This design was run with modified .lib files in place of the original ASAP7 PDK's. Gate delays, capacitances and power were changed (see the excerpt below), so these are not the results of the original ASAP7. The PDK's .lef, .gds and wire RC files are unchanged.

## config.mk

```make
export PLATFORM = asap7
export DESIGN_NAME = pe_os_mac
export DESIGN_NICKNAME = d
export VERILOG_FILES = /design/src/rtl/pe_pkg.sv /design/src/rtl/pe_sat_adder.sv /design/src/rtl/pe_os_mac.sv
export SDC_FILE = /design/constraint.sdc
export NUM_CORES = 1
export LEC_CHECK = 0
export ABC_AREA = 1
export BC_NLDM_LIB_FILES = /design/modified/asap7sc7p5t_AO_RVT_FF_nldm_211120.lib /design/modified/asap7sc7p5t_INVBUF_RVT_FF_nldm_220122.lib /design/modified/asap7sc7p5t_OA_RVT_FF_nldm_211120.lib /design/modified/asap7sc7p5t_SIMPLE_RVT_FF_nldm_211120.lib /design/modified/asap7sc7p5t_SEQ_RVT_FF_nldm_220123.lib
export BUFFER_PORTS_ARGS = -buffer_cell BUFx4_ASAP7_75t_R
export CORE_ASPECT_RATIO = 0.8
export CORE_UTILIZATION = 50
export CORNER = BC
export DETAILED_ROUTE_END_ITERATION = 8
export PLACE_DENSITY = 0.7
export SLEW_MARGIN = 0
export SYNTH_ARGS = -nofsm -noshare
export SYNTH_HDL_FRONTEND = slang
export SYNTH_SLANG_ARGS = --single-unit
export TNS_END_PERCENT = 100
```

## constraint.sdc

```tcl
# times in ps, capacitances in fF
create_clock -name clk -period 970 [get_ports clk]
set_input_delay 48.5 -clock clk [delete_from_list [all_inputs] [get_ports clk]]
set_output_delay 48.5 -clock clk [all_outputs]
set_load 3 [all_outputs]
```

## src/rtl/pe_pkg.sv

```systemverilog
// rtl/pe_pkg.sv - shared state type, accumulator limits and saturating add for the PE
package pe_pkg;

    typedef enum logic {
        IDLE  = 1'b0,
        ACCUM = 1'b1
    } pe_state_e;

    // Helpers work at this width; narrower accumulators scale the limits down.
    localparam int SAT_W = 64;

    localparam logic signed [SAT_W-1:0] ACC_MAX = {1'b0, {(SAT_W-1){1'b1}}};
    localparam logic signed [SAT_W-1:0] ACC_MIN = {1'b1, {(SAT_W-1){1'b0}}};

    // Returns {clamped_sum, overflow} for a w-bit signed accumulator.
    function automatic logic [SAT_W:0] sat_add(
        input logic signed [SAT_W-1:0] a,
        input logic signed [SAT_W-1:0] b,
        input int                      w
    );
        logic signed [SAT_W:0] s;
        logic signed [SAT_W:0] hi;
        logic signed [SAT_W:0] lo;
        s  = {a[SAT_W-1], a} + {b[SAT_W-1], b};
        hi = {1'b0, ACC_MAX >>> (SAT_W - w)};
        lo = {1'b1, ACC_MIN >>> (SAT_W - w)};
        if (s > hi) begin
            sat_add = {hi[SAT_W-1:0], 1'b1};
        end else if (s < lo) begin
            sat_add = {lo[SAT_W-1:0], 1'b1};
        end else begin
            sat_add = {s[SAT_W-1:0], 1'b0};
        end
    endfunction

endpackage

```

## src/rtl/pe_sat_adder.sv

```systemverilog
// rtl/pe_sat_adder.sv - combinational accumulate adder, saturating or wrapping
module pe_sat_adder
    import pe_pkg::*;
#(
    parameter int ACC_WIDTH = 40,
    parameter bit SATURATE  = 1'b1
) (
    input  logic signed [ACC_WIDTH-1:0] i_a,
    input  logic signed [ACC_WIDTH-1:0] i_b,
    output logic signed [ACC_WIDTH-1:0] o_sum,
    output logic                        o_ovf
);

    if (SATURATE) begin : g_sat
        logic signed [SAT_W-1:0]       w_a_ext;
        logic signed [SAT_W-1:0]       w_b_ext;
        logic [SAT_W:0]                w_sat;
        logic [SAT_W-ACC_WIDTH:0]      w_unused_hi;

        assign w_a_ext     = SAT_W'(i_a);
        assign w_b_ext     = SAT_W'(i_b);
        assign w_sat       = sat_add(w_a_ext, w_b_ext, ACC_WIDTH);
        assign o_sum       = w_sat[ACC_WIDTH:1];
        assign o_ovf       = w_sat[0];
        // Clamped result already fits ACC_WIDTH; the upper bits are pure sign extension.
        assign w_unused_hi = w_sat[SAT_W:ACC_WIDTH];
    end else begin : g_wrap
        assign o_sum = i_a + i_b;
        assign o_ovf = 1'b0;
    end

endmodule

```

## src/rtl/pe_os_mac.sv

```systemverilog
// rtl/pe_os_mac.sv - output-stationary systolic MAC PE with held result and drain chain
module pe_os_mac
    import pe_pkg::*;
#(
    parameter int DATA_WIDTH = 16,
    parameter int ACC_WIDTH  = 40,
    parameter bit SATURATE   = 1'b1
) (
    input  logic                  clk,
    input  logic                  rst,
    input  logic                  clr,
    input  logic [DATA_WIDTH-1:0] a_in,
    input  logic                  a_valid_in,
    input  logic                  a_last_in,
    input  logic [DATA_WIDTH-1:0] b_in,
    input  logic                  b_valid_in,
    output logic [DATA_WIDTH-1:0] a_out,
    output logic                  a_valid_out,
    output logic                  a_last_out,
    output logic [DATA_WIDTH-1:0] b_out,
    output logic                  b_valid_out,
    input  logic                  drain_en,
    input  logic [ACC_WIDTH-1:0]  drain_in,
    input  logic                  drain_valid_in,
    output logic [ACC_WIDTH-1:0]  drain_out,
    output logic                  drain_valid_out,
    output logic                  res_pending,
    output logic                  sat_flag,
    output logic                  overrun_flag
);

    if (ACC_WIDTH < 2 * DATA_WIDTH || ACC_WIDTH > SAT_W) begin : g_bad_width
        $error("pe_os_mac: ACC_WIDTH must be within [2*DATA_WIDTH, 64]");
    end

    pe_state_e                      r_state;
    logic signed [ACC_WIDTH-1:0]    r_acc;
    logic signed [ACC_WIDTH-1:0]    r_res;
    logic                           r_res_valid;

    logic                           w_fire;
    logic                           w_capture;
    logic                           w_emit;
    logic                           w_ovf;
    logic signed [2*DATA_WIDTH-1:0] w_prod;
    logic signed [ACC_WIDTH-1:0]    w_prod_ext;
    logic signed [ACC_WIDTH-1:0]    w_base;
    logic signed [ACC_WIDTH-1:0]    w_sum;

    assign w_fire     = a_valid_in & b_valid_in;
    assign w_capture  = w_fire & a_last_in;
    assign w_emit     = drain_en & r_res_valid;
    assign w_prod     = $signed(a_in) * $signed(b_in);
    assign w_prod_ext = ACC_WIDTH'(w_prod);
    assign w_base     = (r_state == ACCUM) ? r_acc : '0;
    assign res_pending = r_res_valid;

    pe_sat_adder #(
        .ACC_WIDTH (ACC_WIDTH),
        .SATURATE  (SATURATE)
    ) u_add (
        .i_a   (w_base),
        .i_b   (w_prod_ext),
        .o_sum (w_sum),
        .o_ovf (w_ovf)
    );

    // Operand pipes ignore clr so a soft clear never starves downstream PEs.
    always_ff @(posedge clk) begin
        if (rst) begin
            a_out       <= '0;
            a_valid_out <= 1'b0;
            a_last_out  <= 1'b0;
            b_out       <= '0;
            b_valid_out <= 1'b0;
        end else begin
            a_out       <= a_in;
            a_valid_out <= a_valid_in;
            a_last_out  <= a_last_in;
            b_out       <= b_in;
            b_valid_out <= b_valid_in;
        end
    end

    always_ff @(posedge clk) begin
        if (rst || clr) begin
            r_state         <= IDLE;
            r_acc           <= '0;
            r_res           <= '0;
            r_res_valid     <= 1'b0;
            drain_out       <= '0;
            drain_valid_out <= 1'b0;
            sat_flag        <= 1'b0;
            overrun_flag    <= 1'b0;
        end else begin
            if (w_fire) begin
                if (w_ovf) begin
                    sat_flag <= 1'b1;
                end
                if (a_last_in) begin
                    r_res   <= w_sum;
                    r_acc   <= '0;
                    r_state <= IDLE;
                end else begin
                    r_acc   <= w_sum;
                    r_state <= ACCUM;
                end
            end

            // A capture in the same cycle as an emission keeps res_valid high.
            if (w_capture) begin
                r_res_valid <= 1'b1;
                if (r_res_valid && !w_emit) begin
                    overrun_flag <= 1'b1;
                end
            end else if (w_emit) begin
                r_res_valid <= 1'b0;
            end

            if (drain_en) begin
                if (r_res_valid) begin
                    drain_out       <= r_res;
                    drain_valid_out <= 1'b1;
                end else begin
                    drain_out       <= drain_in;
                    drain_valid_out <= drain_valid_in;
                end
            end else begin
                drain_valid_out <= 1'b0;
            end
        end
    end

endmodule
```

## asap7_excerpts/config.mk

```make
# Some lines of asap7/config.mk
# A value set with ?= is a default, which the design's own settings replace.
export DONT_USE_CELLS          = *x1p*_ASAP7* *xp*_ASAP7*
export DONT_USE_CELLS          += SDF* ICG*
export MIN_ROUTING_LAYER       ?= M2
export MIN_CLK_ROUTING_LAYER   ?= M4
export MAX_ROUTING_LAYER       ?= M7
```

## asap7_excerpts/tech.lef

```lef
# Some lines of asap7/lef/asap7_tech_1x_201209.lef
LAYER M1
  TYPE ROUTING ;
  DIRECTION VERTICAL ;
  PITCH 0.036 ;
  WIDTH 0.018 ;
END M1
LAYER M2
  TYPE ROUTING ;
  DIRECTION HORIZONTAL ;
  WIDTH 0.018 ;
  PITCH 0.045 0.036 ;
END M2
LAYER M3
  TYPE ROUTING ;
  DIRECTION VERTICAL ;
  PITCH 0.036 ;
  WIDTH 0.018 ;
END M3
LAYER M4
  TYPE ROUTING ;
  DIRECTION HORIZONTAL ;
  PITCH 0.048 ;
  WIDTH 0.024 ;
END M4
LAYER M5
  TYPE ROUTING ;
  DIRECTION VERTICAL ;
  PITCH 0.048 ;
  WIDTH 0.024 ;
END M5
LAYER M6
  TYPE ROUTING ;
  DIRECTION HORIZONTAL ;
  PITCH 0.064 ;
  WIDTH 0.032 ;
END M6
LAYER M7
  TYPE ROUTING ;
  DIRECTION VERTICAL ;
  PITCH 0.064 ;
  WIDTH 0.032 ;
  TYPE ROUTING ;
  DIRECTION VERTICAL ;
END M7
# Some lines of asap7/lef/asap7sc7p5t_28_R_1x_220121a.lef
SITE asap7sc7p5t
  CLASS CORE ;
  SIZE 0.054 BY 0.270 ;
END asap7sc7p5t
```

## asap7_excerpts/setRC.tcl

```tcl
# Some lines of asap7/setRC.tcl
# Resistance in kohm and capacitance in fF, per um of wire. Final timing uses extracted values instead.
set_layer_rc -layer M2 -resistance 4.62311E-02 -capacitance 1.84542E-01
set_layer_rc -layer M3 -resistance 3.63251E-02 -capacitance 1.53955E-01
set_layer_rc -layer M4 -resistance 2.03083E-02 -capacitance 1.89434E-01
set_layer_rc -layer M5 -resistance 1.93005E-02 -capacitance 1.71593E-01
set_layer_rc -layer M6 -resistance 1.18619E-02 -capacitance 1.76146E-01
set_layer_rc -layer M7 -resistance 1.25311E-02 -capacitance 1.47030E-01
set_wire_rc -signal -resistance 3.23151E-02 -capacitance 1.73323E-01
set_wire_rc -clock -resistance 5.13971E-02 -capacitance 1.44549E-01
```

## asap7_excerpts/modified/cells.lib

```liberty
/* Modified .lib (not the original ASAP7 values) */
/* An excerpt, not the whole library; the values are the modified ones that the flow read. It holds,
   for a selection of cell families, the type with the most instances after synthesis of the first
   run. It also covers part of the worst setup path after synthesis of the first run. Some of that
   path's arcs have their delay table, with only the index points near the path's slews and loads.
   Where several tables fit an arc's edges, the slowest sets its delay; tables that set no delay on
   this path are left out. Further tables are examples, with their first few index points only. All
   files have the units and conditions of the first. Other cells, attributes and tables are omitted.
   */
/* /design/modified/asap7sc7p5t_AO_RVT_FF_nldm_211120.lib (modified) */
library (asap7sc7p5t_AO_RVT_FF_nldm_211120) {
  delay_model : table_lookup;
  capacitive_load_unit (1,ff);
  leakage_power_unit : "1pW";
  time_unit : "1ps";
  voltage_unit : "1V";
  nom_voltage : 0.77;
  lu_table_template (delay_template_7x7_x1) {
    variable_1 : input_net_transition;
    variable_2 : total_output_net_capacitance;
  }
  cell (AOI21x1_ASAP7_75t_R) {
    area : 0.11664;
    leakage_power () {
      value : 75.1371;
    }
    pin (Y) {
      direction : output;
      function : "(!A1 * !B) + (!A2 * !B)";
      max_capacitance : 23.04;
      timing () {
        related_pin : "B";
        timing_sense : negative_unate;
        timing_type : combinational;
        when : "(A1 * !A2)";
        cell_rise (delay_template_7x7_x1) {
          index_1 ("5, 10, 20");
          index_2 ("1.44, 2.88");
          values ( \
            "11.1749, 15.6102", \
            "12.9359, 17.3447", \
            "16.3485, 21.1005" \
          );
        }
      }
    }
    pin (A1) {
      direction : input;
      capacitance : 0.954638;
    }
    pin (A2) {
      direction : input;
      capacitance : 0.839123;
    }
    pin (B) {
      direction : input;
      capacitance : 0.956047;
    }
  }
}
/* /design/modified/asap7sc7p5t_INVBUF_RVT_FF_nldm_220122.lib (modified) */
library (asap7sc7p5t_INVBUF_RVT_FF_nldm_211120) {
  lu_table_template (delay_template_7x7_x1) {
    variable_1 : input_net_transition;
    variable_2 : total_output_net_capacitance;
  }
  power_lut_template (power_template_7x7_x1) {
    variable_1 : input_transition_time;
    variable_2 : total_output_net_capacitance;
  }
  cell (BUFx2_ASAP7_75t_R) {
    area : 0.0729;
    leakage_power () {
      value : 120.9;
    }
    pin (Y) {
      direction : output;
      function : "A";
      max_capacitance : 92.16;
      timing () {
        related_pin : "A";
        timing_sense : positive_unate;
        timing_type : combinational;
        cell_fall (delay_template_7x7_x1) {
          index_1 ("10, 20");
          index_2 ("5.76, 11.52");
          values ( \
            "17.2457, 22.9364", \
            "19.818, 25.4741" \
          );
        }
      }
    }
    pin (A) {
      direction : input;
      capacitance : 0.467404;
    }
  }
  cell (INVx1_ASAP7_75t_R) {
    area : 0.04374;
    leakage_power () {
      value : 33.5947;
    }
    pin (Y) {
      direction : output;
      function : "!A";
      max_capacitance : 46.08;
      internal_power () {
        related_pin : "A";
        rise_power (power_template_7x7_x1) {
          index_1 ("5, 10, 20");
          index_2 ("0.72, 1.44, 2.88");
          values ( \
            "0.234171, 0.241175, 0.246921", \
            "0.225467, 0.229682, 0.233947", \
            "0.228507, 0.230154, 0.231528" \
          );
        }
      }
    }
    pin (A) {
      direction : input;
      capacitance : 0.724739;
    }
  }
  cell (INVx2_ASAP7_75t_R) {
    area : 0.05832;
    pin (Y) {
      direction : output;
      function : "!A";
      max_capacitance : 92.16;
      timing () {
        related_pin : "A";
        timing_sense : negative_unate;
        timing_type : combinational;
        cell_fall (delay_template_7x7_x1) {
          index_1 ("20, 40");
          index_2 ("2.88, 5.76");
          values ( \
            "9.15645, 13.1604", \
            "11.7439, 17.0901" \
          );
        }
      }
    }
    pin (A) {
      direction : input;
      capacitance : 1.39968;
    }
  }
}
/* /design/modified/asap7sc7p5t_OA_RVT_FF_nldm_211120.lib (modified) */
library (asap7sc7p5t_OA_RVT_FF_nldm_211120) {
  lu_table_template (delay_template_7x7_x1) {
    variable_1 : input_net_transition;
    variable_2 : total_output_net_capacitance;
  }
  cell (OA21x2_ASAP7_75t_R) {
    area : 0.10206;
    pin (Y) {
      direction : output;
      function : "(A1 * B) + (A2 * B)";
      max_capacitance : 92.16;
      timing () {
        related_pin : "B";
        timing_sense : positive_unate;
        timing_type : combinational;
        when : "(A1 * !A2)";
        cell_rise (delay_template_7x7_x1) {
          index_1 ("5, 10, 20");
          index_2 ("1.44, 2.88, 5.76");
          values ( \
            "22.871, 26.4678, 32.6418", \
            "24.1656, 27.7601, 33.9345", \
            "26.6936, 30.283, 36.4623" \
          );
        }
      }
    }
    pin (A1) {
      direction : input;
      capacitance : 0.476135;
    }
    pin (A2) {
      direction : input;
      capacitance : 0.499337;
    }
    pin (B) {
      direction : input;
      capacitance : 0.489967;
    }
  }
  cell (OAI21x1_ASAP7_75t_R) {
    area : 0.11664;
    leakage_power () {
      value : 88.8274;
    }
    pin (Y) {
      direction : output;
      function : "(!A1 * !A2) + (!B)";
      max_capacitance : 46.08;
    }
    pin (A1) {
      direction : input;
      capacitance : 0.954192;
    }
    pin (A2) {
      direction : input;
      capacitance : 0.830768;
    }
    pin (B) {
      direction : input;
      capacitance : 1.06175;
    }
  }
}
/* /design/modified/asap7sc7p5t_SIMPLE_RVT_FF_nldm_211120.lib (modified) */
library (asap7sc7p5t_SIMPLE_RVT_FF_nldm_250407) {
  lu_table_template (delay_template_7x7) {
    variable_1 : input_net_transition;
    variable_2 : total_output_net_capacitance;
  }
  power_lut_template (power_template_7x7) {
    variable_1 : input_transition_time;
    variable_2 : total_output_net_capacitance;
  }
  cell (AND2x2_ASAP7_75t_R) {
    area : 0.08748;
    cell_leakage_power : 127.031;
    leakage_power () {
      value : 127.031;
    }
    pin (Y) {
      direction : output;
      function : "(A * B)";
      max_capacitance : 92.16;
      timing () {
        related_pin : "A";
        timing_sense : positive_unate;
        timing_type : combinational;
        cell_rise (delay_template_7x7) {
          index_1 ("5, 10, 20");
          index_2 ("1.44, 2.88, 5.76");
          values ( \
            "14.8064, 17.3417, 21.7151", \
            "15.7947, 18.3276, 22.6952", \
            "17.5584, 20.1048, 24.4853" \
          );
        }
      }
    }
    pin (A) {
      direction : input;
      capacitance : 0.571182;
    }
    pin (B) {
      direction : input;
      capacitance : 0.582781;
    }
  }
  cell (FAx1_ASAP7_75t_R) {
    area : 0.20412;
    cell_leakage_power : 141.067;
    leakage_power () {
      value : 141.067;
    }
    pin (CON) {
      direction : output;
      function : "(!A * !B) + (!A * !CI) + (!B * !CI)";
      max_capacitance : 46.08;
      timing () {
        related_pin : "CI";
        timing_sense : negative_unate;
        timing_type : combinational;
        when : "(!A * B)";
        cell_rise (delay_template_7x7) {
          index_1 ("20, 40, 80, 160, 320");
          index_2 ("1.44, 2.88, 5.76, 11.52, 23.04, 46.08");
          values ( \
            "29.5268, 39.832, 60.1326, 100.385, 180.568, 340.77", \
            "37.4863, 48.4044, 68.7145, 109.039, 189.263, 349.506", \
            "48.6706, 62.8016, 86.1169, 126.549, 206.815, 367.08", \
            "64.0427, 82.3052, 112.417, 161.056, 242.127, 402.335", \
            "86.0472, 109.607, 149.052, 212.165, 310.605, 473.346" \
          );
        }
      }
      internal_power () {
        related_pin : "CI";
        rise_power (power_template_7x7) {
          index_1 ("5, 10");
          index_2 ("0.72, 1.44");
          values ( \
            "0.563796, 0.567679", \
            "0.555499, 0.561588" \
          );
        }
      }
    }
    pin (SN) {
      direction : output;
      function : "(A * B * !CI) + (A * !B * CI) + (!A * B * CI) + (!A * !B * !CI)";
      max_capacitance : 46.08;
    }
    pin (A) {
      direction : input;
      capacitance : 2.08415;
    }
    pin (B) {
      direction : input;
      capacitance : 2.28682;
    }
    pin (CI) {
      direction : input;
      capacitance : 1.68432;
    }
  }
  cell (NAND2x1_ASAP7_75t_R) {
    area : 0.08748;
    cell_leakage_power : 78.8646;
    leakage_power () {
      value : 78.8646;
    }
    pin (Y) {
      direction : output;
      function : "(!A) + (!B)";
      max_capacitance : 46.08;
      timing () {
        related_pin : "B";
        timing_sense : negative_unate;
        timing_type : combinational;
        cell_fall (delay_template_7x7) {
          index_1 ("5, 10, 20");
          index_2 ("0.72, 1.44");
          values ( \
            "6.80669, 8.85692", \
            "8.32756, 10.7828", \
            "10.0855, 13.3446" \
          );
        }
      }
    }
    pin (A) {
      direction : input;
      capacitance : 0.873974;
    }
    pin (B) {
      direction : input;
      capacitance : 0.875246;
    }
  }
  cell (NOR2x1_ASAP7_75t_R) {
    area : 0.08748;
    cell_leakage_power : 56.4237;
    leakage_power () {
      value : 56.4237;
    }
    pin (Y) {
      direction : output;
      function : "(!A * !B)";
      max_capacitance : 46.08;
    }
    pin (A) {
      direction : input;
      capacitance : 1.05676;
    }
    pin (B) {
      direction : input;
      capacitance : 1.07106;
    }
  }
  cell (NOR3x1_ASAP7_75t_R) {
    area : 0.16038;
    pin (Y) {
      direction : output;
      function : "(!A * !B * !C)";
      max_capacitance : 46.08;
      timing () {
        related_pin : "C";
        timing_sense : negative_unate;
        timing_type : combinational;
        cell_fall (delay_template_7x7) {
          index_1 ("10, 20");
          index_2 ("0.72, 1.44, 2.88");
          values ( \
            "11.284, 13.2249, 16.9225", \
            "14.3318, 16.4152, 20.1668" \
          );
        }
      }
    }
    pin (A) {
      direction : input;
      capacitance : 1.39217;
    }
    pin (B) {
      direction : input;
      capacitance : 1.3546;
    }
    pin (C) {
      direction : input;
      capacitance : 1.31648;
    }
  }
  cell (OR2x2_ASAP7_75t_R) {
    area : 0.08748;
    cell_leakage_power : 176.218;
    leakage_power () {
      value : 176.218;
    }
    pin (Y) {
      direction : output;
      function : "(A) + (B)";
      max_capacitance : 92.16;
    }
    pin (A) {
      direction : input;
      capacitance : 0.608566;
    }
    pin (B) {
      direction : input;
      capacitance : 0.606365;
    }
  }
  cell (OR3x1_ASAP7_75t_R) {
    area : 0.08748;
    pin (Y) {
      direction : output;
      function : "(A) + (B) + (C)";
      max_capacitance : 46.08;
      timing () {
        related_pin : "C";
        timing_sense : positive_unate;
        timing_type : combinational;
        cell_fall (delay_template_7x7) {
          index_1 ("10, 20");
          index_2 ("1.44, 2.88");
          values ( \
            "19.4868, 23.0637", \
            "20.9072, 24.4857" \
          );
        }
      }
    }
    pin (A) {
      direction : input;
      capacitance : 0.692917;
    }
    pin (B) {
      direction : input;
      capacitance : 0.649978;
    }
    pin (C) {
      direction : input;
      capacitance : 0.685044;
    }
  }
  cell (XNOR2x2_ASAP7_75t_R) {
    area : 0.16038;
    pin (Y) {
      direction : output;
      function : "(A * B) + (!A * !B)";
      max_capacitance : 92.16;
      timing () {
        related_pin : "B";
        timing_sense : non_unate;
        timing_type : combinational;
        cell_rise (delay_template_7x7) {
          index_1 ("20, 40");
          index_2 ("1.44, 2.88, 5.76");
          values ( \
            "29.9902, 32.7758, 37.7819", \
            "34.4203, 37.2087, 42.2174" \
          );
        }
      }
    }
    pin (A) {
      direction : input;
      capacitance : 1.03895;
    }
    pin (B) {
      direction : input;
      capacitance : 0.973766;
    }
  }
  cell (XOR2x2_ASAP7_75t_R) {
    area : 0.16038;
    cell_leakage_power : 227.117;
    leakage_power () {
      value : 227.117;
    }
    pin (Y) {
      direction : output;
      function : "(A * !B) + (!A * B)";
      max_capacitance : 92.16;
    }
    pin (A) {
      direction : input;
      capacitance : 0.955993;
    }
    pin (B) {
      direction : input;
      capacitance : 1.03847;
    }
  }
}
/* /design/modified/asap7sc7p5t_SEQ_RVT_FF_nldm_220123.lib (modified) */
library (asap7sc7p5t_SEQ_RVT_FF_nldm_220123) {
  lu_table_template (delay_template_7x7) {
    variable_1 : input_net_transition;
    variable_2 : total_output_net_capacitance;
  }
  power_lut_template (passive_power_template_7x1) {
    variable_1 : input_transition_time;
  }
  cell (DFFHQNx1_ASAP7_75t_R) {
    area : 0.2916;
    leakage_power () {
      value : 147.684;
    }
    pin (QN) {
      direction : output;
      function : "IQN";
      max_capacitance : 46.08;
      timing () {
        related_pin : "CLK";
        timing_sense : non_unate;
        timing_type : rising_edge;
        cell_rise (delay_template_7x7) {
          index_1 ("5, 10");
          index_2 ("0.72, 1.44, 2.88");
          values ( \
            "49.9573, 54.8876, 62.9487", \
            "52.2851, 57.1566, 65.2269" \
          );
        }
      }
    }
    pin (CLK) {
      direction : input;
      capacitance : 0.485469;
      internal_power () {
        when : "(!D * !QN)";
        fall_power (passive_power_template_7x1) {
          index_1 ("5, 10, 20");
          values ( \
            "1.04381, 1.03539, 1.02789" \
          );
        }
      }
    }
    pin (D) {
      direction : input;
      capacitance : 0.577855;
    }
    ff (IQN,IQNN) {
      clocked_on : "CLK";
      next_state : "!D";
    }
  }
}
```

(results with the modified .lib)
## The excerpt's cells in the synthesized netlist of the first run

Cells by type:

| cell | count | area (um2) |
|---|---|---|
| INVx1 | 769 | 33.636 |
| AND2x2 | 309 | 27.031 |
| FAx1 | 297 | 60.624 |
| NOR2x1 | 285 | 24.932 |
| DFFHQNx1 | 160 | 46.656 |
| XOR2x2 | 140 | 22.453 |
| AOI21x1 | 132 | 15.396 |
| BUFx2 | 125 | 9.112 |
| NAND2x1 | 113 | 9.885 |
| OAI21x1 | 70 | 8.165 |
| OA21x2 | 52 | 5.307 |
| OR2x2 | 33 | 2.887 |
| XNOR2x2 | 26 | 4.170 |
| NOR3x1 | 6 | 0.962 |
| OR3x1 | 3 | 0.262 |
| INVx2 | 3 | 0.175 |
| other types (25) | 262 | 31.566 |
| all cells | 2785 | 303.220 |

## Cell delays on the worst setup path before layout of the first run

OpenSTA, ideal clock, no wires.

| start of the path | value |
|---|---|
| kind | input to register |
| input arrival | 48.5 ps |

Arcs:

| cell | timing arc | transitions | input slew (ps) | fanout | load capacitance (fF) | arc delay (ps) | output arrival (ps) |
|---|---|---|---|---|---|---|---|
| BUFx2 | A to Y | rise to rise | 0.0 | 10 | 7.64 | 16.6 | 65.1 |
| XNOR2x2 | B to Y | rise to rise | 20.9 | 3 | 2.38 | 32.0 | 97.1 |
| NAND2x1 | B to Y | rise to fall | 14.5 | 1 | 0.33 | 7.6 | 104.7 |
| OA211x2 | B to Y | fall to fall | 9.0 | 1 | 0.47 | 35.1 | 139.8 |
| BUFx2 | A to Y | fall to fall | 12.4 | 10 | 7.54 | 19.6 | 159.4 |
| AO21x1 | A1 to Y | fall to fall | 17.7 | 7 | 11.79 | 53.0 | 212.4 |
| FAx1 | CI to CON | fall to rise | 70.4 | 10 | 15.82 | 152.3 | 364.7 |
| FAx1 | CON to SN | rise to fall | 268.8 | 6 | 8.05 | 110.5 | 475.2 |
| FAx1 | CI to CON | fall to rise | 162.0 | 1 | 2.28 | 75.1 | 550.3 |
| FAx1 | CON to SN | rise to fall | 99.7 | 1 | 2.29 | 39.6 | 589.9 |
| FAx1 | B to CON | fall to rise | 96.3 | 1 | 0.72 | 45.7 | 635.6 |
| FAx1 | CON to SN | rise to fall | 57.5 | 1 | 0.72 | 20.7 | 656.3 |
| (+6 left out) | - | - | - | - | - | - | - |
| OA21x2 | B to Y | rise to rise | 10.4 | 2 | 1.32 | 24.0 | 831.4 |
| OA21x2 | B to Y | rise to rise | 11.8 | 2 | 1.75 | 25.4 | 856.8 |
| NOR3x1 | C to Y | rise to fall | 13.6 | 1 | 0.69 | 12.3 | 869.1 |
| OR3x1 | C to Y | fall to fall | 13.6 | 2 | 1.70 | 20.7 | 889.8 |
| AOI21x1 | B to Y | fall to rise | 11.2 | 3 | 2.55 | 16.8 | 906.6 |
| NOR2x1 | B to Y | rise to fall | 24.7 | 2 | 2.00 | 14.3 | 920.9 |
| OAI21x1 | A1 to Y | fall to rise | 16.5 | 2 | 2.46 | 22.1 | 943.0 |
| INVx2 | A to Y | rise to fall | 33.4 | 5 | 3.32 | 11.6 | 954.6 |
| BUFx6f | A to Y | fall to fall | 14.3 | 10 | 11.89 | 15.8 | 970.4 |
| BUFx6f | A to Y | fall to fall | 11.2 | 10 | 10.57 | 14.5 | 984.9 |
| NOR2x1 | A to Y | fall to rise | 10.2 | 1 | 0.84 | 8.7 | 993.6 |
| AOI21x1 | A2 to Y | rise to fall | 11.3 | 1 | 0.58 | 8.0 | 1001.6 |

| at the end point | value |
|---|---|
| data arrival time | 1001.6 ps |
| required time | 952.7 ps |
| path slack | -48.9 ps |

(results with the modified .lib)
==> flow_summary.json, run 1 <==
{
  "dr_wl_m3_um": 3170,
  "syn_nets": 3162,
  "async_reset_ff_frac": 0,
  "h-tree-depth": 4,
  "grt_pass1_wl_um": 9940,
  "drv_slew": 0,
  "syn_area_um2": 303,
  "status": "completed",
  "die_y_um": 24.0,
  "drc": 0,
  "cts_hold_buf": 0,
  "syn_avg_cell_area_um2": 0.109,
  "area_growth_pct": 6.88,
  "crit_fanout": 39,
  "cts_buffer_depth": 2,
  "gp_congestion": 0.614,
  "layout_min_cycle_time_ps": 930,
  "final_cells": 3043,
  "fp-row-count": 81,
  "synth_xor_area_frac": 0.0913,
  "clock_latency_ps": 56,
  "m2_length_um": 2140,
  "holdWs_ps": 9.14,
  "core_um2": 601,
  "diodes": 0,
  "synth_area_leaders": "FAx1, DFFHQNx1, INVx1, AND2x2, NOR2x1",
  "die_w_um": 29.5,
  "tightest_slew_ps": 221,
  "via_count": 20038,
  "hp-class": "in2reg",
  "cts_tree": "done",
  "finalCritPeriodShare": 0.959,
  "arrival_ps": 959,
  "drt.antenna.violating_nets": 0,
  "totalWireLength_um": 5940,
  "final_nets": 3204,
  "drtIter0Drc": 307,
  "grt_max_degree": 81,
  "critPathKind": "in2reg",
  "cts_sinks": 160,
  "dr.pass1.iters": 3,
  "initial_core_util": 0.504,
  "ys_seq_area_frac": 0.154,
  "final-setup-viol-count": 0,
  "post-cts-setup-buffers": 0,
  "numCtsBuffers": 17,
  "fin_worst_skew_ps": 12.4,
  "synth_compound_area_frac": 0.158,
  "syn-instance-count": 2785,
  "synth-seq-cells": 160,
  "viasPerCell": 6.58,
  "worst-path-buf-inv": 7,
  "grt.total_usage": 0.107,
  "rsz0062_at_grt": "no",
  "worst_path_most_repeated_cell": "FAx1",
  "synth_flop_cell": "DFFHQNx1",
  "synthAdderAreaFrac": 0.204,
  "clk_pin_slew_ps": 9,
  "critical_path.slowest_cell": "FAx1",
  "num_io_pins": 159,
  "worstPathRequired_ps": 999,
  "max-cap-violations": 0,
  "cts.repair.resized": 0,
  "fin_area_um2": 324,
  "dpl.hpwl_um": 4870,
  "yosysTopAreaCellShare": 0.200,
  "end_kind": "register",
  "m4_wirelength_um": 480,
  "grt.overflow.total": 0,
  "grt_pass1_vias": 20611,
  "dieArea_um2": 710,
  "max_stage_delay_ps": 104,
  "io_buffers": 158,
  "synthSimpleGateAreaFrac": 0.241,
  "ys_warn_count": 1,
  "dpl_cell_area_um2": 316,
  "critPathLaunchType": "input pin",
  "synth_comb_area_leader": "simple AND/OR/NAND/NOR gates",
  "timing.fmax_mhz": 1080,
  "wl_per_cell_um": 1.95,
  "setup-tns-final_ps": 0,
  "dp_cells": 3011,
  "cp_top_family": "adder cells",
  "cts-root-buf": "BUFx8",
  "hold_violations": 0,
  "drive_gt1_frac": 0.307,
  "synth.largest_area_cell": "FAx1",
  "slew_headroom": 0.309,
  "ys_types": 41
}
[final cells by class]
cell class | instances | area (µm²)
well taps | 203 | 5.92
repair buffers | 173 | 17.6
clock buffers | 17 | 5.31
inverters | 773 | 33.9
fillers | 3272 | 277
multi-input cells | 1702 | 212
flip-flops and latches | 160 | 46.7
clock inverters | 15 | 2.73
[per-stage QoR]
step	worst slack, ps	util
6_report	39.9	0.539
5_1_grt	4.83	0.539
4_1_cts	59.9	0.539
3_5_place_dp	9.80	0.526
3_3_place_gp	19.6	0.526
2_1_floorplan	-9.17	-
[worst register-to-register path, delay by kind of cell (launching register included)]
| kind | cells | stage delay, ps |
|---|---|---|
| DFF | 1 | 100 |
| AOI/OAI and AO/OA | 7 | 135 |
| xor gates and xnor gates | 2 | 81 |
| adders and majority gates | 4 | 277 |
| and+or+nand+nor | 5 | 153 |
| buffers and inverters | 4 | 87 |
[cell usage in the layout, fill, tap and decap left out, types with 3 or more instances in the layout]
master / instances
INVx1: 767
AND2x2: 309
FAx1: 297
NOR2x1: 259
DFFHQNx1: 158
BUFx4: 158
XOR2x2: 140
AOI21x1: 132
NAND2x1: 113
OAI21x1: 70
AO21x1: 67
OA21x2: 52
OA211x2: 42
NOR2x2: 41
AOI211x1: 40
OR2x2: 33
AND3x1: 29
XNOR2x2: 26
BUFx16f: 16
BUFx3: 13
MAJx2: 9
OR4x1: 8
AO32x1: 6
NOR3x1: 6
INVx2: 5
NAND2x2: 5
XOR2x1: 5
OR3x1: 3
INVx4: 3
[Yosys cell counts (6+ instances only)]
| cell type | n |
|---|---|
| AND3x1 | 29 |
| NOR3x1 | 6 |
| OAI21x1 | 70 |
| NOR2x2 | 15 |
| OR4x1 | 8 |
| BUFx2 | 125 |
| AO32x1 | 6 |
| OA211x2 | 42 |
| BUFx3 | 7 |
| AND2x2 | 309 |
| XOR2x2 | 140 |
| OR2x2 | 33 |
| DFFHQNx1 | 160 |
| FAx1 | 297 |
| BUFx4f | 7 |
| NOR2x1 | 285 |
| NAND2x1 | 113 |
| AOI211x1 | 40 |
| AO21x1 | 67 |
| OA21x2 | 52 |
| MAJx2 | 9 |
| XNOR2x2 | 26 |
| INVx1 | 769 |
| AOI21x1 | 132 |
[per-layer routing]
| metal | part of all wire | global-route usage | vias to the layer above |
|---|---|---|---|
| M3 | 0.53 | 0.231 | 921 |
| M7 | 0 | 0 | - |
| M4 | 0.081 | 0.0240 | 147 |
| M2 | 0.36 | 0.240 | 11462 |
| M5 | 0.026 | 0.0225 | 0 |
| M6 | 0 | 0 | 0 |
| M1 | - | - | 7508 |
[logic make-up after synthesis]
kind of cell | Yosys count
xor+xnor | 172
flops | 160
fa+ha+maj | 306
buf+inv | 923
compound gates | 413
simple gates | 811
[state kept, by name (all words and copies together), names as in the netlist, 16 cells and up]
signal / flops
drain_out: 40
r_acc: 40
a_out: 16
b_out: 16
r_res: 40
[path summary, 6_finish.rpt]
kind | slack [ps] | depth (start not counted) | startpoint | endpoint
setup / recovery | 40 | 28 | b_in[9] | r_acc[10]$_SDFFE_PP0P_
hold / removal | 9 | 3 | b_valid_in | b_valid_out$_SDFF_PP0_
hold reg to reg | 52 | 1 | sat_flag$_SDFFE_PP0P_ | sat_flag$_SDFFE_PP0P_
setup reg to reg | 117 | 22 | r_state$_SDFFE_PP0P_ | r_acc[10]$_SDFFE_PP0P_
Power of run 1 is left out: the tool's default activity adds up to more than one toggle a clock period on the data nets, which glitch-free logic cannot reach.
==> run 2, diff against run 1 <==
--- a/config.mk
+++ b/config.mk
@@ -5,14 +5,13 @@
 export SDC_FILE = /design/constraint.sdc
 export NUM_CORES = 1
 export LEC_CHECK = 0
-export ABC_AREA = 1
 export BC_NLDM_LIB_FILES = /design/modified/asap7sc7p5t_AO_RVT_FF_nldm_211120.lib /design/modified/asap7sc7p5t_INVBUF_RVT_FF_nldm_220122.lib /design/modified/asap7sc7p5t_OA_RVT_FF_nldm_211120.lib /design/modified/asap7sc7p5t_SIMPLE_RVT_FF_nldm_211120.lib /design/modified/asap7sc7p5t_SEQ_RVT_FF_nldm_220123.lib
 export BUFFER_PORTS_ARGS = -buffer_cell BUFx4_ASAP7_75t_R
 export CORE_ASPECT_RATIO = 0.8
 export CORE_UTILIZATION = 50
 export CORNER = BC
 export DETAILED_ROUTE_END_ITERATION = 8
-export PLACE_DENSITY = 0.7
+export PLACE_DENSITY = 0.71
 export SLEW_MARGIN = 0
 export SYNTH_ARGS = -nofsm -noshare
 export SYNTH_HDL_FRONTEND = slang
(results with the modified .lib)
==> run 2 against run 1 <==
Routed wire length grew 10%. Die area is 1.6% lower. Critical path depth down 2. Register-to-register slack worse by 59 ps. Synthesized cell count is 4.8% lower. Final cell count shrank 5.8%. Non-clock buffer count up 13.
==> flow_summary.json, run 2 <==
{
  "hp-class": "in2reg",
  "gr-max-usage-layer": "M2",
  "async_reset_ff_frac": 0,
  "grt_pass1_vias": 19524,
  "h-tree-depth": 4,
  "die_y_um": 23.8,
  "m4_usage": 0.0273,
  "core_um2": 588,
  "gp_congestion": 0.609,
  "io_buffers": 158,
  "syn-instance-count": 2650,
  "totalWireLength_um": 6550,
  "dr.pass1.iters": 4,
  "syn_avg_cell_area_um2": 0.112,
  "syn_nets": 3027,
  "min_to": "a_last_out$_SDFF_PP0_",
  "top_regs": "drain_out (40), r_acc (40), r_res (40)",
  "rsz0062_at_grt": "no",
  "final-setup-viol-count": 0,
  "final_nets": 3030,
  "synth_area_leaders": "FAx1, DFFHQNx1, INVx1, AND2x2, XNOR2x2",
  "fin_worst_skew_ps": 9.05,
  "layout_min_cycle_time_ps": 922,
  "drt.antenna.violating_nets": 0,
  "yosysTopAreaCellShare": 0.203,
  "via_count": 20700,
  "num_io_pins": 159,
  "cts_buffer_depth": 2,
  "ys_types": 46,
  "drtIter0Drc": 537,
  "wl_per_cell_um": 2.28,
  "diodes": 0,
  "hold_violations": 0,
  "grt_max_degree": 83,
  "numCtsBuffers": 17,
  "critPathKind": "in2reg",
  "finalCritPeriodShare": 0.951,
  "max-cap-violations": 0,
  "cts-root-buf": "BUFx8",
  "setup_ws_ps": 47.6,
  "fill_cells": 3027,
  "viasPerCell": 7.22,
  "crit_start": "b_in[15]",
  "rr_endpoint": "r_res[6]$_SDFFE_PP0P_",
  "clk_pin_slew_ps": 9,
  "cts.repair.resized": 0,
  "slew_headroom": 0.125,
  "grt_pass1_wl_um": 10400,
  "gr-usage-m3": 0.227,
  "end_kind": "register",
  "ys_warn_count": 1,
  "synth_common_cells": "INVx1, AND2x2, FAx1",
  "arrival_ps": 947,
  "status": "completed",
  "final_cell_mix": "INVx1, AND2x2, FAx1, DFFHQNx1, BUFx4",
  "post-place-ws_ps": -31.2,
  "synth-seq-cells": 160,
  "cts_sinks": 160,
  "holdPathStages": 2,
  "hold_start": "a_last_in",
  "r2r_slack_ps": 59,
  "use_m2": 0.295,
  "crit_fanout": 20,
  "rr_worst_depth": 28,
  "synth.largest_area_cell": "FAx1",
  "dpl.hpwl_um": 5260,
  "drv_slew": 0,
  "initial_core_util": 0.507,
  "dieArea_um2": 698,
  "drive_gt1_frac": 0.379,
  "grt.overflow.total": 0,
  "cts_tree": "done",
  "layout_commonest_cell": "INVx1",
  "synth_flop_cell": "DFFHQNx1",
  "timing.fmax_mhz": 1080,
  "cts_hold_buf": 0,
  "area_growth_pct": 6.23,
  "fp-row-count": 80,
  "drc": 0,
  "r2r_start": "r_state$_SDFFE_PP0P_",
  "clock_latency_ps": 52,
  "yosysMostFrequentCell": "INVx1",
  "grt.total_usage": 0.116,
  "die_w_um": 29.3,
  "syn_area_um2": 298,
  "ys_seq_area_frac": 0.157,
  "worstPathRequired_ps": 994,
  "tightest_slew_ps": 280,
  "critPathLaunchType": "input pin"
}
run 2: repair_timing:
action / 4_1_cts / 5_1_grt
setup buffers: 0 / 10
setup endpoints to repair: 0 / 41
hold endpoints to repair: 0 / 0
run 2: logic make-up (layout without fill, tap and decap cells):
group	count (synthesis)	in the layout	synth area share
buf+inv	868	884	0.149
simple gates	694	694	0.210
xor+xnor	184	184	0.0992
flops	160	160	0.157
fa+ha+maj	346	346	0.225
compound gates	398	398	0.160
run 2: metal layers:
metal,routed length [µm],vias to the layer above,part of all wire
M7,0,-,0
M3,3130,1457,0.48
M4,753,117,0.12
M1,-,7328,-
M6,0,0,0
M2,2530,11798,0.39
M5,130,0,0.020
run 2: worst max path at each step:
stage | endpoint | slack [ps] | cells after the start
floorplan | sat_flag$_SDFFE_PP0P_ | -70 | 24
global placement | r_acc[15]$_SDFFE_PP0P_ | -14 | 26
CTS | r_res[6]$_SDFFE_PP0P_ | 15 | 22
detailed placement | r_acc[19]$_SDFFE_PP0P_ | -31 | 25
global route | r_res[2]$_SDFFE_PP0P_ | 7 | 26
finish | r_res[22]$_SDFFE_PP0P_ | 48 | 26
run 2: area by class of cell:
cell class                      count  area (µm²)  area share
Sequential cell                   160        46.7       0.148
Timing Repair Buffer              186        18.6      0.0589
Multi-Input combinational cell   1622         207       0.655
Clock inverter                     14        3.02     0.00954
Tap cell                          201        5.86      0.0185
Clock buffer                       18        5.74      0.0182
Inverter                          666        29.1      0.0921
run 2: critical path: stages:
cell	delay (ps)
BUFx4	15
INVx1	48
NOR2x1	27
FAx1	70
FAx1	81
FAx1	61
INVx1	17
FAx1	43
INVx1	15
FAx1	44
INVx1	15
FAx1	86
XOR2x2	54
AND2x2	17
INVx1	8
OAI21x1	14
AO21x1	21
AO31x2	21
AOI211x1	23
AND4x1	20
OA31x2	26
AO211x2	33
AND3x1	51
BUFx3	32
AO21x1	27
OAI22x1	18
run 2: through the flow:
stage	cell area [µm²]	hold slack [ps]	utilization	setup TNS, ps	cells
after floorplan	299	47.3	-	-4682	2650
after global placement	307	50.3	0.522	-249	2825
after detailed placement	307	50.9	0.522	-930	2825
after CTS	316	9.49	0.537	0	2857
after global routing	316	10.6	0.538	0	2867
final	316	13.2	0.538	0	2867
Power of run 2 is left out for the same reason.
==> run 3, diff against run 2 <==
--- a/config.mk
+++ b/config.mk
@@ -15,5 +15,7 @@
 export SLEW_MARGIN = 0
 export SYNTH_ARGS = -nofsm -noshare
 export SYNTH_HDL_FRONTEND = slang
+export SYNTH_HIERARCHICAL = 1
+export SYNTH_MINIMUM_KEEP_SIZE = 0
 export SYNTH_SLANG_ARGS = --single-unit
 export TNS_END_PERCENT = 100
(results with the modified .lib)
==> run 3 against run 2 <==
The run now ends with negative setup slack unresolved. Flip-flop and latch count unchanged. Clock skew shrank 0.74 ps. Die area barely moved. Sequential share of layout area shrank 1.7 points. Global-route usage is 0.62 points lower. Largest cell class unchanged. Cell area increased by 13%. Critical path depth rose by 9. Via count grew 7.3%. Count of clock-buffer cells in the layout unchanged.
==> flow_summary.json, run 3 <==
{
  "core_um2": 589,
  "grt.overflow.total": 0,
  "cts_tree": "done",
  "max_stage_delay_ps": 57,
  "fp-row-count": 80,
  "critPathKind": "in2reg",
  "crit_start": "a_in[13]",
  "synth_area_leaders": "FAx1, DFFHQNx1, AND2x2, INVx1, BUFx2",
  "initial_core_util": 0.506,
  "dr.pass1.iters": 4,
  "dieArea_um2": 699,
  "setup-tns-final_ps": -3054,
  "drv_slew": 0,
  "setup_ws_ps": -50.1,
  "final_nets": 3367,
  "m4_wirelength_um": 620,
  "yosysMostFrequentCell": "INVx1",
  "utilization": 0.606,
  "fin_worst_skew_ps": 8.31,
  "gp_congestion": 0.636,
  "synth-seq-cells": 160,
  "slew_headroom": 0.186,
  "die_y_um": 23.8,
  "drt.antenna.violating_nets": 0,
  "totalWireLength_um": 6270,
  "cts_sinks": 160,
  "dr_wl_m3_um": 3110,
  "timing.fmax_mhz": 980,
  "drive_gt1_frac": 0.513,
  "grt_max_degree": 124,
  "post-place-ws_ps": -120,
  "num_io_pins": 159,
  "dpl.hpwl_um": 5200,
  "grt_pass1_vias": 20797,
  "syn_area_um2": 298,
  "rr_endpoint": "r_res[32]$_SDFFE_PP0P_",
  "final-setup-viol-count": 79,
  "syn_nets": 2973,
  "h-tree-depth": 4,
  "via_count": 22214,
  "cts_hold_buf": 0,
  "viasPerCell": 6.80,
  "worstPathRequired_ps": 1008,
  "cts-root-buf": "BUFx8",
  "r2r_start": "r_state$_SDFFE_PP0P_",
  "crit_fanout": 17,
  "diodes": 0,
  "r2r_slack_ps": 373,
  "max-cap-violations": 0,
  "syn-instance-count": 2658,
  "tightest_slew_ps": 261,
  "setup.worst_path.end": "r_res[32]$_SDFFE_PP0P_",
  "critical_path.slowest_cell": "FAx1",
  "die_w_um": 29.3,
  "synth_common_cells": "INVx1, AND2x2, BUFx2",
  "layout_commonest_cell": "INVx1",
  "grt_pass1_wl_um": 10200,
  "yosysTopAreaCellShare": 0.161,
  "end_kind": "register",
  "arrival_ps": 1058,
  "critPathLaunchType": "input pin",
  "synth.largest_area_cell": "FAx1",
  "wl_per_cell_um": 1.92,
  "hold_violations": 0,
  "finalCritPeriodShare": 1.05,
  "rr_worst_depth": 16,
  "worst_path_most_repeated_cell": "FAx1",
  "hp-class": "in2reg",
  "grt.total_usage": 0.110,
  "fin_area_um2": 357,
  "final_cell_mix": "INVx1, BUFx3, AND2x2, FAx1, DFFHQNx1",
  "hold_start": "a_valid_in",
  "syn_avg_cell_area_um2": 0.112,
  "top_regs": "drain_out (40), r_acc (40), r_res (40)",
  "dpl_cell_area_um2": 339,
  "numCtsBuffers": 17,
  "cts_buffer_depth": 2,
  "ys_warn_count": 33,
  "violations": "negative setup slack",
  "async_reset_ff_frac": 0,
  "drtIter0Drc": 526,
  "drc": 0,
  "m2_length_um": 2420,
  "io_buffers": 158,
  "layout_min_cycle_time_ps": 1020,
  "clk_pin_slew_ps": 9,
  "area_growth_pct": 19.7,
  "rsz0062_at_grt": "yes",
  "synth_flop_cell": "DFFHQNx1",
  "dr.max_layer_used": "M5",
  "ys_seq_area_frac": 0.156,
  "status": "complete, but fails checks",
  "ys_types": 41,
  "clock_latency_ps": 52
}
run 3: cell types whose count changed after synthesis, sizes merged, moves of 42 or more:
cell   before  now
FA        297  235
OAI22      44    2
INV       666  517
AND3       38   89
BUF       202  247
run 3: metrics by stage:
step | std cells | hold WS, ps
after floorplan | 2658 | 47.3
after global placement | 3171 | 51.2
after detailed placement | 3171 | 51.4
after CTS | 3239 | 6.10
after global routing | 3266 | 5.81
final | 3266 | 9.72
run 3: cells by family after synthesis:
group | share of synthesized area
compound gates | 0.161
buf+inv | 0.137
fa+ha+maj | 0.194
xor+xnor | 0.112
simple gates | 0.240
flops | 0.156
run 3: how the worst min path moves through the flow:
stage / end / depth (start not counted)
global route: b_valid_out$_SDFF_PP0_ / 2
global placement: overrun_flag$_SDFFE_PP0P_ / 1
CTS: a_valid_out$_SDFF_PP0_ / 2
finish: a_valid_out$_SDFF_PP0_ / 2
detailed placement: overrun_flag$_SDFFE_PP0P_ / 1
floorplan: a_last_out$_SDFF_PP0_ / 1
run 3: what timing repair did:
action	in CTS	in global routing
pin swaps	55	44
gates resized for setup	42	42
hold endpoints to repair	0	0
setup buffers	33	26
gates cloned	3	1
endpoints found under the setup margin	79	81
run 3: critical path: cells and delay by family:
| kind | cells | cell delay (ps) |
|---|---|---|
| AO/OA/AOI/OAI | 15 | 438 |
| adder cells (fa/ha/maj) | 7 | 330 |
| buffers and inverters | 7 | 107 |
| AND/OR/NAND/NOR | 4 | 71 |
| XOR/XNOR | 2 | 56 |
run 3: area by class of cell:
| class | instances | area [µm²] |
|---|---|---|
| inverters | 517 | 22.7 |
| fillers | 2849 | 232 |
| well taps | 201 | 5.86 |
| multi-input cells | 1735 | 213 |
| flip-flops and latches | 160 | 46.7 |
| clock buffers | 18 | 5.74 |
| repair buffers | 621 | 59.7 |
| clock inverters | 14 | 3.50 |
run 3: metal layers:
| layer | GRT usage | vias up |
|---|---|---|
| M1 | - | 8469 |
| M2 | 0.268 | 12356 |
| M3 | 0.225 | 1283 |
| M4 | 0.0232 | 106 |
| M5 | 0.0163 | 0 |
| M6 | 0 | 0 |
| M7 | 0 | - |
Power of run 3 is left out for the same reason.
